===== config.mk =====
export PLATFORM = ihp-sg13g2
export DESIGN_NAME = gs_pipeline_ctrl_flat
export DESIGN_NICKNAME = d
export VERILOG_FILES = /design/src/rtl/gs_pipeline_ctrl_if.sv /design/src/rtl/gs_pipeline_ctrl.sv /design/src/flat_wrapper.sv
export SDC_FILE = /design/constraint.sdc
export NUM_CORES = 1
export LEC_CHECK = 0
export ABC_CLOCK_PERIOD_IN_PS = 1400
export BUFFER_PORTS_ARGS = -buffer_cell sg13g2_buf_2
export CAP_MARGIN = 0
export CORE_MARGIN = 35
export CORE_UTILIZATION = 60
export CTS_BUF_LIST = sg13g2_buf_4
export DETAILED_ROUTE_END_ITERATION = 16
export GPL_TIMING_DRIVEN = 0
export PLACE_DENSITY = 0.88
export SYNTH_ARGS = -nofsm -noshare
export SYNTH_HDL_FRONTEND = slang
export SYNTH_SLANG_ARGS = --single-unit

===== constraint.sdc =====
create_clock -name clk -period 1.4 [get_ports clk]
set_input_delay 0.14 -clock clk [delete_from_list [all_inputs] [get_ports clk]]
set_output_delay 0.14 -clock clk [all_outputs]
set_load 0.01 [all_outputs]

===== src/rtl/gs_pipeline_ctrl_if.sv =====
// Handshake bundle between the grayscale pass sequencer and its surroundings
// (top-level controller, RWM_1 source, Grayscaler, RWM_2 sink).
interface gs_pipeline_ctrl_if #(
  parameter int AW = 8
);
  logic          start;
  logic          busy;
  logic          done;
  logic          err;
  logic          gs_enable;
  logic          rd_en;
  logic [AW-1:0] rd_addr;
  logic          rd_valid;
  logic          pause;
  logic          gs_valid;
  logic          gs_done;
  logic          wr_en;
  logic [AW-1:0] wr_addr;

  modport master (
    input  start, rd_valid, pause, gs_valid, gs_done,
    output busy, done, err, gs_enable, rd_en, rd_addr, wr_en, wr_addr
  );

  modport slave (
    output start, rd_valid, pause, gs_valid, gs_done,
    input  busy, done, err, gs_enable, rd_en, rd_addr, wr_en, wr_addr
  );
endinterface


===== src/rtl/gs_pipeline_ctrl.sv =====
// Sequences one grayscale frame pass: RWM_1 reads -> Grayscaler -> RWM_2 writes.
// Optional watchdog (ERR state, err output) is enabled by defining GSC_TIMEOUT_EN.
module gs_pipeline_ctrl #(
  parameter int N       = 2,
  parameter int M       = 2,
  parameter int AW      = 8,
  parameter int TIMEOUT = 64
) (
  input  logic                clk,
  input  logic                rst_n,
  gs_pipeline_ctrl_if.master  bus
);

  localparam logic [AW-1:0] RD_LAST = AW'(3 * N * M - 1);
  localparam logic [AW-1:0] PIX     = AW'(N * M);

  if ((3 * N * M > 2 ** AW) || (TIMEOUT < 1)) begin : g_bad_cfg
    $error("gs_pipeline_ctrl: illegal N/M/AW/TIMEOUT combination");
  end

  typedef enum logic [2:0] {
    S_IDLE,
    S_FETCH,
    S_STALL,
    S_DRAIN,
    S_DONE,
    S_ERR
  } state_t;

  state_t        state;
  logic          gs_seen;
  logic          rd_acc;
  logic          rd_last;
  logic          wr_issue;
  logic          frame_done;
  logic [AW-1:0] wr_cnt;

`ifdef GSC_TIMEOUT_EN
  localparam int WD_W = $clog2(TIMEOUT + 1);
  logic            err_q;
  logic [WD_W-1:0] wd_cnt;
  assign bus.err = err_q;
`else
  assign bus.err = 1'b0;
`endif

  // wr_cnt counts the write in flight, so the cap and the completion test
  // see a write the cycle it is strobed (gives last write -> done = 1 cycle).
  always_comb begin
    rd_acc     = (state == S_FETCH) && bus.rd_valid;
    rd_last    = rd_acc && (bus.rd_addr == RD_LAST);
    wr_cnt     = bus.wr_addr + AW'(bus.wr_en);
    wr_issue   = bus.busy && bus.gs_valid && (wr_cnt < PIX);
    frame_done = (gs_seen || bus.gs_done) && (wr_cnt == PIX);
  end

  always_ff @(posedge clk or negedge rst_n) begin
    if (!rst_n) begin
      state         <= S_IDLE;
      bus.busy      <= 1'b0;
      bus.done      <= 1'b0;
      bus.gs_enable <= 1'b0;
      bus.rd_en     <= 1'b0;
      bus.rd_addr   <= '0;
      bus.wr_en     <= 1'b0;
      bus.wr_addr   <= '0;
      gs_seen       <= 1'b0;
`ifdef GSC_TIMEOUT_EN
      err_q         <= 1'b0;
      wd_cnt        <= '0;
`endif
    end else begin
      bus.done  <= 1'b0;
      bus.wr_en <= wr_issue;
      if (bus.wr_en) bus.wr_addr <= bus.wr_addr + AW'(1);
      if (rd_acc)    bus.rd_addr <= bus.rd_addr + AW'(1);
      if (bus.busy && bus.gs_done) gs_seen <= 1'b1;

      unique case (state)
        S_IDLE: begin
          if (bus.start) begin
            state         <= S_FETCH;
            bus.busy      <= 1'b1;
            bus.gs_enable <= 1'b1;
            bus.rd_en     <= 1'b1;
            bus.rd_addr   <= '0;
            bus.wr_en     <= 1'b0;
            bus.wr_addr   <= '0;
            gs_seen       <= 1'b0;
`ifdef GSC_TIMEOUT_EN
            err_q         <= 1'b0;
            wd_cnt        <= '0;
`endif
          end
        end
        S_FETCH: begin
          // last-byte accept wins over a coincident pause
          if (rd_last) begin
            state     <= S_DRAIN;
            bus.rd_en <= 1'b0;
          end else if (bus.pause) begin
            state     <= S_STALL;
            bus.rd_en <= 1'b0;
          end
        end
        S_STALL: begin
          state     <= S_FETCH;
          bus.rd_en <= 1'b1;
        end
        S_DRAIN: begin
          if (frame_done) begin
            state         <= S_DONE;
            bus.done      <= 1'b1;
            bus.busy      <= 1'b0;
            bus.gs_enable <= 1'b0;
          end
        end
        S_DONE:  state <= S_IDLE;
        S_ERR:   state <= S_IDLE;
        default: state <= S_IDLE;
      endcase

`ifdef GSC_TIMEOUT_EN
      // Watchdog: a completing frame is never turned into an error.
      if (bus.busy) begin
        if (bus.rd_valid || bus.gs_valid || bus.gs_done) begin
          wd_cnt <= '0;
        end else if (wd_cnt == WD_W'(TIMEOUT - 1) && !(state == S_DRAIN && frame_done)) begin
          state         <= S_ERR;
          err_q         <= 1'b1;
          bus.busy      <= 1'b0;
          bus.gs_enable <= 1'b0;
          bus.rd_en     <= 1'b0;
          bus.wr_en     <= 1'b0;
        end else begin
          wd_cnt <= wd_cnt + WD_W'(1);
        end
      end
`endif
    end
  end

endmodule


===== src/flat_wrapper.sv =====
// flat-port wrapper written by rule: the top's interface ports become plain ports
module gs_pipeline_ctrl_flat 
#(
  parameter int N       = 2,
  parameter int M       = 2,
  parameter int AW      = 8,
  parameter int TIMEOUT = 64
)
  (clk, rst_n, bus_start, bus_rd_valid, bus_pause, bus_gs_valid, bus_gs_done, bus_busy, bus_done, bus_err, bus_gs_enable, bus_rd_en, bus_rd_addr, bus_wr_en, bus_wr_addr);
  gs_pipeline_ctrl_if #(.AW(AW)) bus_i ();
  input  logic clk;
  input  logic rst_n;
  input wire logic [$bits(bus_i.start)-1:0] bus_start;
  input wire logic [$bits(bus_i.rd_valid)-1:0] bus_rd_valid;
  input wire logic [$bits(bus_i.pause)-1:0] bus_pause;
  input wire logic [$bits(bus_i.gs_valid)-1:0] bus_gs_valid;
  input wire logic [$bits(bus_i.gs_done)-1:0] bus_gs_done;
  output wire logic [$bits(bus_i.busy)-1:0] bus_busy;
  output wire logic [$bits(bus_i.done)-1:0] bus_done;
  output wire logic [$bits(bus_i.err)-1:0] bus_err;
  output wire logic [$bits(bus_i.gs_enable)-1:0] bus_gs_enable;
  output wire logic [$bits(bus_i.rd_en)-1:0] bus_rd_en;
  output wire logic [$bits(bus_i.rd_addr)-1:0] bus_rd_addr;
  output wire logic [$bits(bus_i.wr_en)-1:0] bus_wr_en;
  output wire logic [$bits(bus_i.wr_addr)-1:0] bus_wr_addr;
  assign bus_i.start = bus_start;
  assign bus_i.rd_valid = bus_rd_valid;
  assign bus_i.pause = bus_pause;
  assign bus_i.gs_valid = bus_gs_valid;
  assign bus_i.gs_done = bus_gs_done;
  assign bus_busy = bus_i.busy;
  assign bus_done = bus_i.done;
  assign bus_err = bus_i.err;
  assign bus_gs_enable = bus_i.gs_enable;
  assign bus_rd_en = bus_i.rd_en;
  assign bus_rd_addr = bus_i.rd_addr;
  assign bus_wr_en = bus_i.wr_en;
  assign bus_wr_addr = bus_i.wr_addr;
  gs_pipeline_ctrl #(.N(N), .M(M), .AW(AW), .TIMEOUT(TIMEOUT)) u_core (.clk(clk), .rst_n(rst_n), .bus(bus_i));
endmodule

==> results of run 1 <==
## worst max-delay path by stage
stage / from / endpoint / cells past startpoint
2_1_floorplan: u_core.bus.wr_addr[0]$_DFF_PN0_ / u_core.bus.wr_en$_DFF_PN0_ / 5
3_3_place_gp: u_core.state[1]$_DFFE_PN0P_ / u_core.bus.rd_addr[5]$_DFF_PN0_ / 5
3_5_place_dp: u_core.state[1]$_DFFE_PN0P_ / u_core.bus.wr_addr[2]$_DFF_PN0_ / 8
4_1_cts: u_core.state[1]$_DFFE_PN0P_ / u_core.bus.wr_addr[2]$_DFF_PN0_ / 8
5_1_grt: u_core.state[1]$_DFFE_PN0P_ / u_core.bus.wr_addr[6]$_DFF_PN0_ / 8
6_report: u_core.state[1]$_DFFE_PN0P_ / u_core.bus.wr_addr[2]$_DFF_PN0_ / 8
## routing by layer
layer | vias to the layer above | wire length [um] | global-route usage (%)
Metal1 | 557 | - | -
Metal2 | 466 | 2740 | 9.44
Metal3 | 23 | 1870 | 5.44
Metal4 | 0 | 101 | 0
Metal5 | - | 0 | 0
## report_power, final
| group | switching (mW) | total [mW] | internal (mW) |
|---|---|---|---|
| Combinational | 0.369 | 0.674 | 0.305 |
| Clock | 0.142 | 0.274 | 0.132 |
| Sequential | 0.102 | 1.26 | 1.15 |
| Total | 0.613 | 2.20 | 1.59 |
## flip-flops by register name, indices dropped and copies added, names as in the netlist
name	count
u_core.bus.wr_addr	8
u_core.bus.rd_addr	8
u_core.bus.rd_en	1
u_core.bus.busy	1
u_core.bus.done	1
u_core.gs_seen	1
u_core.bus.wr_en	1
u_core.state	3
## logic make-up after synthesis
| group | count (synthesis) | synth area share, % |
|---|---|---|
| compound gates | 14 | 6.10 |
| xor+xnor | 14 | 8.66 |
| buf+inv | 15 | 5.34 |
| flops | 24 | 50.1 |
| mux | 2 | 1.55 |
| other cells | 1 | 0.309 |
| simple gates | 65 | 27.9 |
## what timing repair did
action | in CTS | in global routing
setup endpoints to repair | 8 | 8
cloned | 0 | 0
resized for setup | 2 | 1
## placed cells by master, fill, tap and decap left out, types with 2 or more instances in the layout
cell and count:
nor2b_1 3, buf_2 29, a21oi_1 6, and3_1 2, nor3_2 2, o21ai_1 2
xor2_1 4, nor2_1 13, nor2_2 10, nand2_1 8, nand4_1 2, a22oi_1 4
buf_4 8, nor4_1 5, nor4_2 3, dfrbpq_1 24, and4_1 2, or2_1 4
xnor2_1 10, buf_1 10, inv_1 9, nor3_1 5, nand3_1 3, mux2_1 2
## cell type report
type | count | area, um^2 | share of cell area, %
Tie cell | 1 | 7.26 | 0.264
Buffer | 6 | 76.2 | 2.78
Clock buffer | 5 | 72.6 | 2.64
Timing Repair Buffer | 37 | 327 | 11.9
Multi-Input combinational cell | 95 | 1040 | 37.8
Inverter | 9 | 49.0 | 1.78
Sequential cell | 24 | 1180 | 42.8
## worst max-delay path, delay by kind of cell, from the launching register on
family | cells | cell delay [ns]
DFF | 1 | 0.23
and+or+nand+nor | 3 | 0.38
buffers and inverters | 5 | 0.64
==> impl_metrics.toml, run 1 <==
[critical_path]
cpMaxStageDelayCell = "dfrbpq_1"
worstReg2RegEnd = "u_core.bus.wr_addr[2]$_DFF_PN0_"
worst_r2r_startpoint = "u_core.state[1]$_DFFE_PN0P_"
crit_path_start_kind = "flop"
critPathMostFrequentCell = "buf_4"
max_stage_delay_ns = 0.23
required_ns = 1.47
cp_max_fo = 8
worst_setup_path_end_kind = "flop"
r2r_cells = 8
crit_arrival_ns = 1.42
r2r_setup_slack_ns = 0.05
crit_chain = "or2_1, buf_4, buf_1, nor3_2, buf_4, buf_8, buf_2, nor2_2"
path_class = "flop to flop"

[timing]
fin_setup_tns_ns = 0
rsz0062_at_grt = "false"
setup_violations = 0
slew_headroom_pct = 90.4
maxSlewViolCount = 0
fin_skew_ns = 0.00395
period_share_pct = 96.3
holdWs_ns = 0.113
worstMarginPinSlew_ns = 0.242
layout_min_cycle_time_ns = 1.35
hold_viol_final = 0
drv_fanout = 0
setup_slack_ns = 0.0522
fmax_mhz = 742

[clocking]
cts_root_buf = "buf_4"
cts_setup_buffers = 0
cts_buffers = 5
cts.clk_slew.worst_paths_ns = 0.04
cts_buffer_depth = 2
cts_num_sinks = 24
cts_tree = "done"
h-tree-depth = 2
cts_hold_buf = 0
clkLatencyLatePin_ns = 0.19

[finish]
final_area_mm2 = 0.00275
drive_above_1_share_pct = 30.5
final_nets = 186
fin_util_pct = 77.6
insertedDiodeCount = 0
areaGrowthSynthToFinish_pct = 17.0
final_cells = 177
nFillCells = 150

[worst_hold_path]
worstHoldEndpoint = "u_core.bus.wr_en$_DFF_PN0_"
whs_path_depth = 3
min_from = "bus_gs_valid"
hp-class = "primary input to flop"

[placed_design]
place_congestion = 0.492
dp_cells = 172
hpwl_um = 3870
dpl_cell_area_mm2 = 0.00266
place_ws_ns = -0.116
io_buffers = 27

[floorplan]
well_tap_count = 0
fp-row-count = 15
start_util_pct = 66.3
pin_count = 29
core_mm2 = 0.00354
die_area_mm2 = 0.0176
fp.dieW_um = 133
die_h_um = 133

[routing]
first_iter_violations = 75
num_vias = 1046
first_pass_iters = 4
wl_per_cell_um = 26.6
ant_nets = 0
route.detailed.drc = 0
vias_per_cell = 5.91
drt-total-wl_um = 4710

[yosys]
yosys-top-cells-area = "dfrbpq_1 50%, xnor2_1 6.2%, nor2_2 4.6%"
netlist_top_cells_count = "24 x dfrbpq_1, 13 x nor2_1, 10 x nor2_2, 10 x xnor2_1, 9 x inv_1"
netlist_instances = 135
avgSynthCellArea_um2 = 17.4
yosys_warnings = 1
synth.distinct_cells = 31
yosysMostFrequentCell = "dfrbpq_1"
synth_top_area_cell = "dfrbpq_1"
synth.top_cell.area_share_pct = 50.1
netlist_area_mm2 = 0.00235
yosysSeqAreaShare_pct = 50.1
synth_fp_nets = 142
synthFlopType = "dfrbpq_1"
ys_seq_elements = 24

[power]
power_density_mw_per_mm2 = 803
leakagePower_nw = 66.9
power_mw = 2.20
ir_drop_mv = 11.0

[global_routing]
antenna_found_initial = 0
grt_max_degree = 9
grt_pass1_vias = 1056
grt-ovfl-total = 0
grt_pass1_wl_um = 6990
grt_usage_pct = 3.61

[run_status]
status = "completed"

[run]
max-cap-violations = 0
(Power assumes the default switching activity.)
==> run 2: changes to the inputs <==
Settings changed: BUFFER_PORTS_ARGS -buffer_cell sg13g2_buf_2 to -buffer_cell sg13g2_buf_4.
==> run 2 against run 1 <==
Effect of this change:
- register-to-register slack improved by 0.04 ns
- clock skew fell by 0.0030 ns
- sequential power hardly changed
- design area is 5.4% higher
- non-clock buffer count grew 1
- global-route usage grew 0.051 points
- critical path type unchanged
- largest cell class unchanged
- largest power group unchanged
==> impl_metrics.toml, run 2 (synthesis results as in run 1) <==
[routing]
route.detailed.drc = 0
vias_per_cell = 6.14
drt-total-wl_um = 4690
num_vias = 1093
ant_nets = 0
first_iter_violations = 72
wl_per_cell_um = 26.3
first_pass_iters = 4

[power]
ir_drop_mv = 7.59
power_density_mw_per_mm2 = 785
power_mw = 2.27
leakagePower_nw = 61.8

[worst_hold_path]
hp-class = "primary input to flop"

[floorplan]
core_mm2 = 0.00354
pin_count = 29
well_tap_count = 0
fp.dieW_um = 133
start_util_pct = 66.3
die_area_mm2 = 0.0176
fp-row-count = 15
die_h_um = 133

[timing]
setup_violations = 0
setup_slack_ns = 0.0909
drv_fanout = 0
layout_min_cycle_time_ns = 1.31
fin_setup_tns_ns = 0
worstMarginPinSlew_ns = 0.248
holdWs_ns = 0.113
maxSlewViolCount = 0
period_share_pct = 93.5
rsz0062_at_grt = "false"
fmax_mhz = 764
slew_headroom_pct = 90.1
hold_viol_final = 0
fin_skew_ns = 0.000942

[finish]
final_common_cell = "buf_4"
seqCellArea_mm2 = 0.00118
final_cell_mix = "34 x buf_4, 24 x dfrbpq_1, 13 x nor2_1"
fin_util_pct = 81.8
nFillCells = 137
multiInputGateArea_mm2 = 0.00104
final_area_mm2 = 0.00289
insertedDiodeCount = 0
areaGrowthSynthToFinish_pct = 23.4
top_regs = "u_core.bus.rd_addr: 8 flops, u_core.bus.wr_addr: 8 flops, u_core.state: 3 flops"
final_cells = 178
final_nets = 187
drive_above_1_share_pct = 30.3

[global_routing]
grt_pass1_vias = 1082
grt_max_degree = 9
antenna_found_initial = 0
grt-ovfl-total = 0
grt_pass1_wl_um = 7210
grt_usage_pct = 3.66

[placed_design]
dpl_cell_area_mm2 = 0.00281
io_buffers = 27
dp_cells = 172
place_congestion = 0.491
hpwl_um = 3810
place_ws_ns = -0.127

[critical_path]
crit_path_start_kind = "flop"
required_ns = 1.47
crit_arrival_ns = 1.38
cp_max_fo = 8
path_class = "flop to flop"
worst_setup_path_end_kind = "flop"

[clocking]
cts_tree = "done"
cts_hold_buf = 0
clkLatencyLatePin_ns = 0.19
cts_num_sinks = 24
cts.clk_slew.worst_paths_ns = 0.04
cts_root_buf = "buf_4"
cts_buffer_depth = 2
h-tree-depth = 2
cts_buffers = 5

[run]
max-cap-violations = 0

[run_status]
status = "completed"
==> run 2: cell count changes in the layout (fill, tap and decap cells not counted), sizes merged <==
cell  delta
buf      +1
==> run 2: routing by layer <==
layer / vias up / global-route usage [%] / routed length [um]
Metal1: 563 / - / -
Metal2: 498 / 9.26 / 2620
Metal4: 0 / 0 / 123
Metal3: 32 / 5.76 / 1950
Metal5: - / 0 / 0
==> run 2: worst paths after layout <==
path,endpoint,from,slack (ns),cells after the start
min reg2reg,u_core.gs_seen$_DFF_PN0_,u_core.gs_seen$_DFF_PN0_,0.29,2
max,u_core.bus.wr_addr[4]$_DFF_PN0_,u_core.state[1]$_DFFE_PN0P_,0.09,8
min in group asynchronous,u_core.gs_seen$_DFF_PN0_,rst_n,0.38,3
max in group asynchronous,u_core.bus.rd_addr[4]$_DFF_PN0_,rst_n,0.88,3
max reg2reg,u_core.bus.wr_addr[4]$_DFF_PN0_,u_core.state[1]$_DFFE_PN0P_,0.09,8
min,u_core.bus.wr_en$_DFF_PN0_,bus_gs_valid,0.11,3
==> run 2: final cells by class <==
class                   count  area share, %
flip-flops and latches     24           40.6
multi-input cells          95           35.9
repair buffers             38           16.4
plain buffers               6           2.63
clock buffers               5           2.51
inverters                   9           1.69
tie cells                   1          0.251
==> run 2: timing repair <==
action / in CTS / in global routing
pin swaps: 0 / 1
endpoints found under the setup margin: 8 / 8
gates resized for setup: 2 / 0
setup buffers: 0 / 1
==> run 2: worst max-delay path, cell delays in order, from the launching register on <==
cell      delay, ns
dfrbpq_1       0.23
or2_1          0.13
buf_4          0.07
buf_1          0.16
nor3_2         0.13
buf_2          0.16
buf_8          0.10
buf_2          0.15
nor2_2         0.06
==> run 2: power by group <==
| group | internal (mW) | switching [mW] |
|---|---|---|
| logic | 0.361 | 0.371 |
| clock network | 0.132 | 0.142 |
| registers | 1.15 | 0.112 |
==> run 3: changes to the inputs <==
Settings changed: CORE_MARGIN 35 to 24.
==> run 3 against run 2 <==
Effect of this change:
- core utilization is the same
- register-to-register slack about the same
- clock skew is 0.0018 ns higher
- wire length is 8.1% lower
- worst setup slack worse by 0.0033 ns
- non-clock buffer count unchanged
- sequential power hardly changed
- largest power group unchanged
- critical path depth unchanged
- critical path type unchanged
- design area is the same
==> impl_metrics.toml, run 3 (synthesis results as in run 1) <==
[routing]
wl_per_cell_um = 24.2
topRoutingLayerUsed = "Metal4"
first_pass_iters = 4
wl_metal2_um = 2380
first_iter_violations = 78
route.detailed.drc = 0
metal3_length_um = 1720
num_vias = 1079
wl_metal4_um = 214
vias_per_cell = 6.06
ant_nets = 0
drt-total-wl_um = 4310

[critical_path]
required_ns = 1.47
cp_max_fo = 8
path_class = "flop to flop"
crit_path_start_kind = "flop"
r2r_cells = 8
worst_setup_path_end_kind = "flop"
crit_chain = "or2_1, buf_4, buf_1, nor3_2, buf_2, buf_8, buf_2, nor2_2"
cpMaxStageDelayCell = "dfrbpq_1"
crit_arrival_ns = 1.38
max_stage_delay_ns = 0.22
critPathMostFrequentCell = "buf_2"

[timing]
worstMarginPinSlew_ns = 0.247
fmax_mhz = 762
drv_fanout = 0
layout_min_cycle_time_ns = 1.31
setup_violations = 0
fin_skew_ns = 0.00269
hold_viol_final = 0
fin_setup_tns_ns = 0
slew_headroom_pct = 90.1
maxSlewViolCount = 0
period_share_pct = 93.7
rsz0062_at_grt = "false"

[finish]
final_common_cell = "buf_4"
final_cell_mix = "34 x buf_4, 24 x dfrbpq_1, 13 x nor2_1"
multiInputGateArea_mm2 = 0.00104
nFillCells = 120
seqCellArea_mm2 = 0.00118
drive_above_1_share_pct = 30.3
areaGrowthSynthToFinish_pct = 23.4
top_regs = "u_core.bus.rd_addr: 8 flops, u_core.bus.wr_addr: 8 flops, u_core.state: 3 flops"
final_nets = 187
final_area_mm2 = 0.00289
final_cells = 178
insertedDiodeCount = 0

[clocking]
cts_hold_buf = 0
cts_root_buf = "buf_4"
clkLatencyLatePin_ns = 0.19
h-tree-depth = 2
cts.clk_slew.worst_paths_ns = 0.04
cts_num_sinks = 24
cts_buffers = 5
cts_buffer_depth = 2
cts_tree = "done"

[power]
power_density_mw_per_mm2 = 781
leakagePower_nw = 65.8
ir_drop_mv = 6.93
power_mw = 2.26

[global_routing]
grt_pass1_wl_um = 7010
antenna_found_initial = 0
grt_pass1_vias = 1085
grt_usage_pct = 5.21
grt-ovfl-total = 0
grt_max_degree = 9

[floorplan]
die_area_mm2 = 0.0122
die_h_um = 111
core_mm2 = 0.00354
fp.dieW_um = 111
fp-row-count = 15
well_tap_count = 0
pin_count = 29
start_util_pct = 66.3

[placed_design]
dpl_cell_area_mm2 = 0.00281
dp_cells = 172
io_buffers = 27
place_congestion = 0.505
hpwl_um = 3440

[run_status]
status = "completed"

[worst_hold_path]
whs_path_depth = 3
hp-class = "primary input to flop"

[run]
max-cap-violations = 0
[run 3: cell counts in the layout (fill, tap and decap cells not counted)]
Identical to the previous run, type by type.
[run 3: worst paths after layout]
path	from	endpoint	slack (ns)
worst max-delay path	u_core.state[1]$_DFFE_PN0P_	u_core.bus.wr_addr[4]$_DFF_PN0_	0.09
worst min-delay path	bus_gs_done	u_core.gs_seen$_DFF_PN0_	0.13
worst max register to register	u_core.state[1]$_DFFE_PN0P_	u_core.bus.wr_addr[4]$_DFF_PN0_	0.09
worst min register to register	u_core.gs_seen$_DFF_PN0_	u_core.gs_seen$_DFF_PN0_	0.29
max in group asynchronous	rst_n	u_core.bus.rd_en$_DFFE_PN0P_	0.87
min in group asynchronous	rst_n	u_core.gs_seen$_DFF_PN0_	0.38
[run 3: per-stage QoR]
stage	hold WS [ns]	utilization [%]	setup slack [ns]
3_5_place_dp	0.274	79.4	-0.133
5_1_grt	0.126	81.8	0.0214
4_1_cts	0.122	81.6	0.0217
3_3_place_gp	0.272	77.4	0.306
6_report	0.130	81.8	0.0877
2_1_floorplan	0.236	-	0.441
[run 3: power by group]
group | internal (mW) | switching (mW)
registers | 1.16 | 0.112
logic | 0.361 | 0.360
clock network | 0.132 | 0.140
total | 1.65 | 0.612
[run 3: area by class of cell]
class	count	area share (%)
tie	1	0.251
buffer	6	2.63
clock buffer	5	2.51
inverter	9	1.69
timing repair buffer	38	16.4
multi-input combinational	95	35.9
sequential	24	40.6
[run 3: worst max-delay path, delay by kind of cell (launching register included)]
kind / cells / cell delay [ns]
flip-flops: 1 / 0.22
AND/OR/NAND/NOR: 3 / 0.33
buffers and inverters: 5 / 0.65
[run 3: what timing repair did]
action | 4_1_cts | 5_1_grt
endpoints found under the setup margin | 8 | 8
setup buffers | 0 | 1
pin swaps | 0 | 1
resized for setup | 2 | 0
[run 3: metal layers]
layer   vias to the layer above  track usage (%)
Metal1                      561                -
Metal2                      474             14.1
Metal3                       44             7.33
Metal4                        0            0.192
Metal5                        -                0
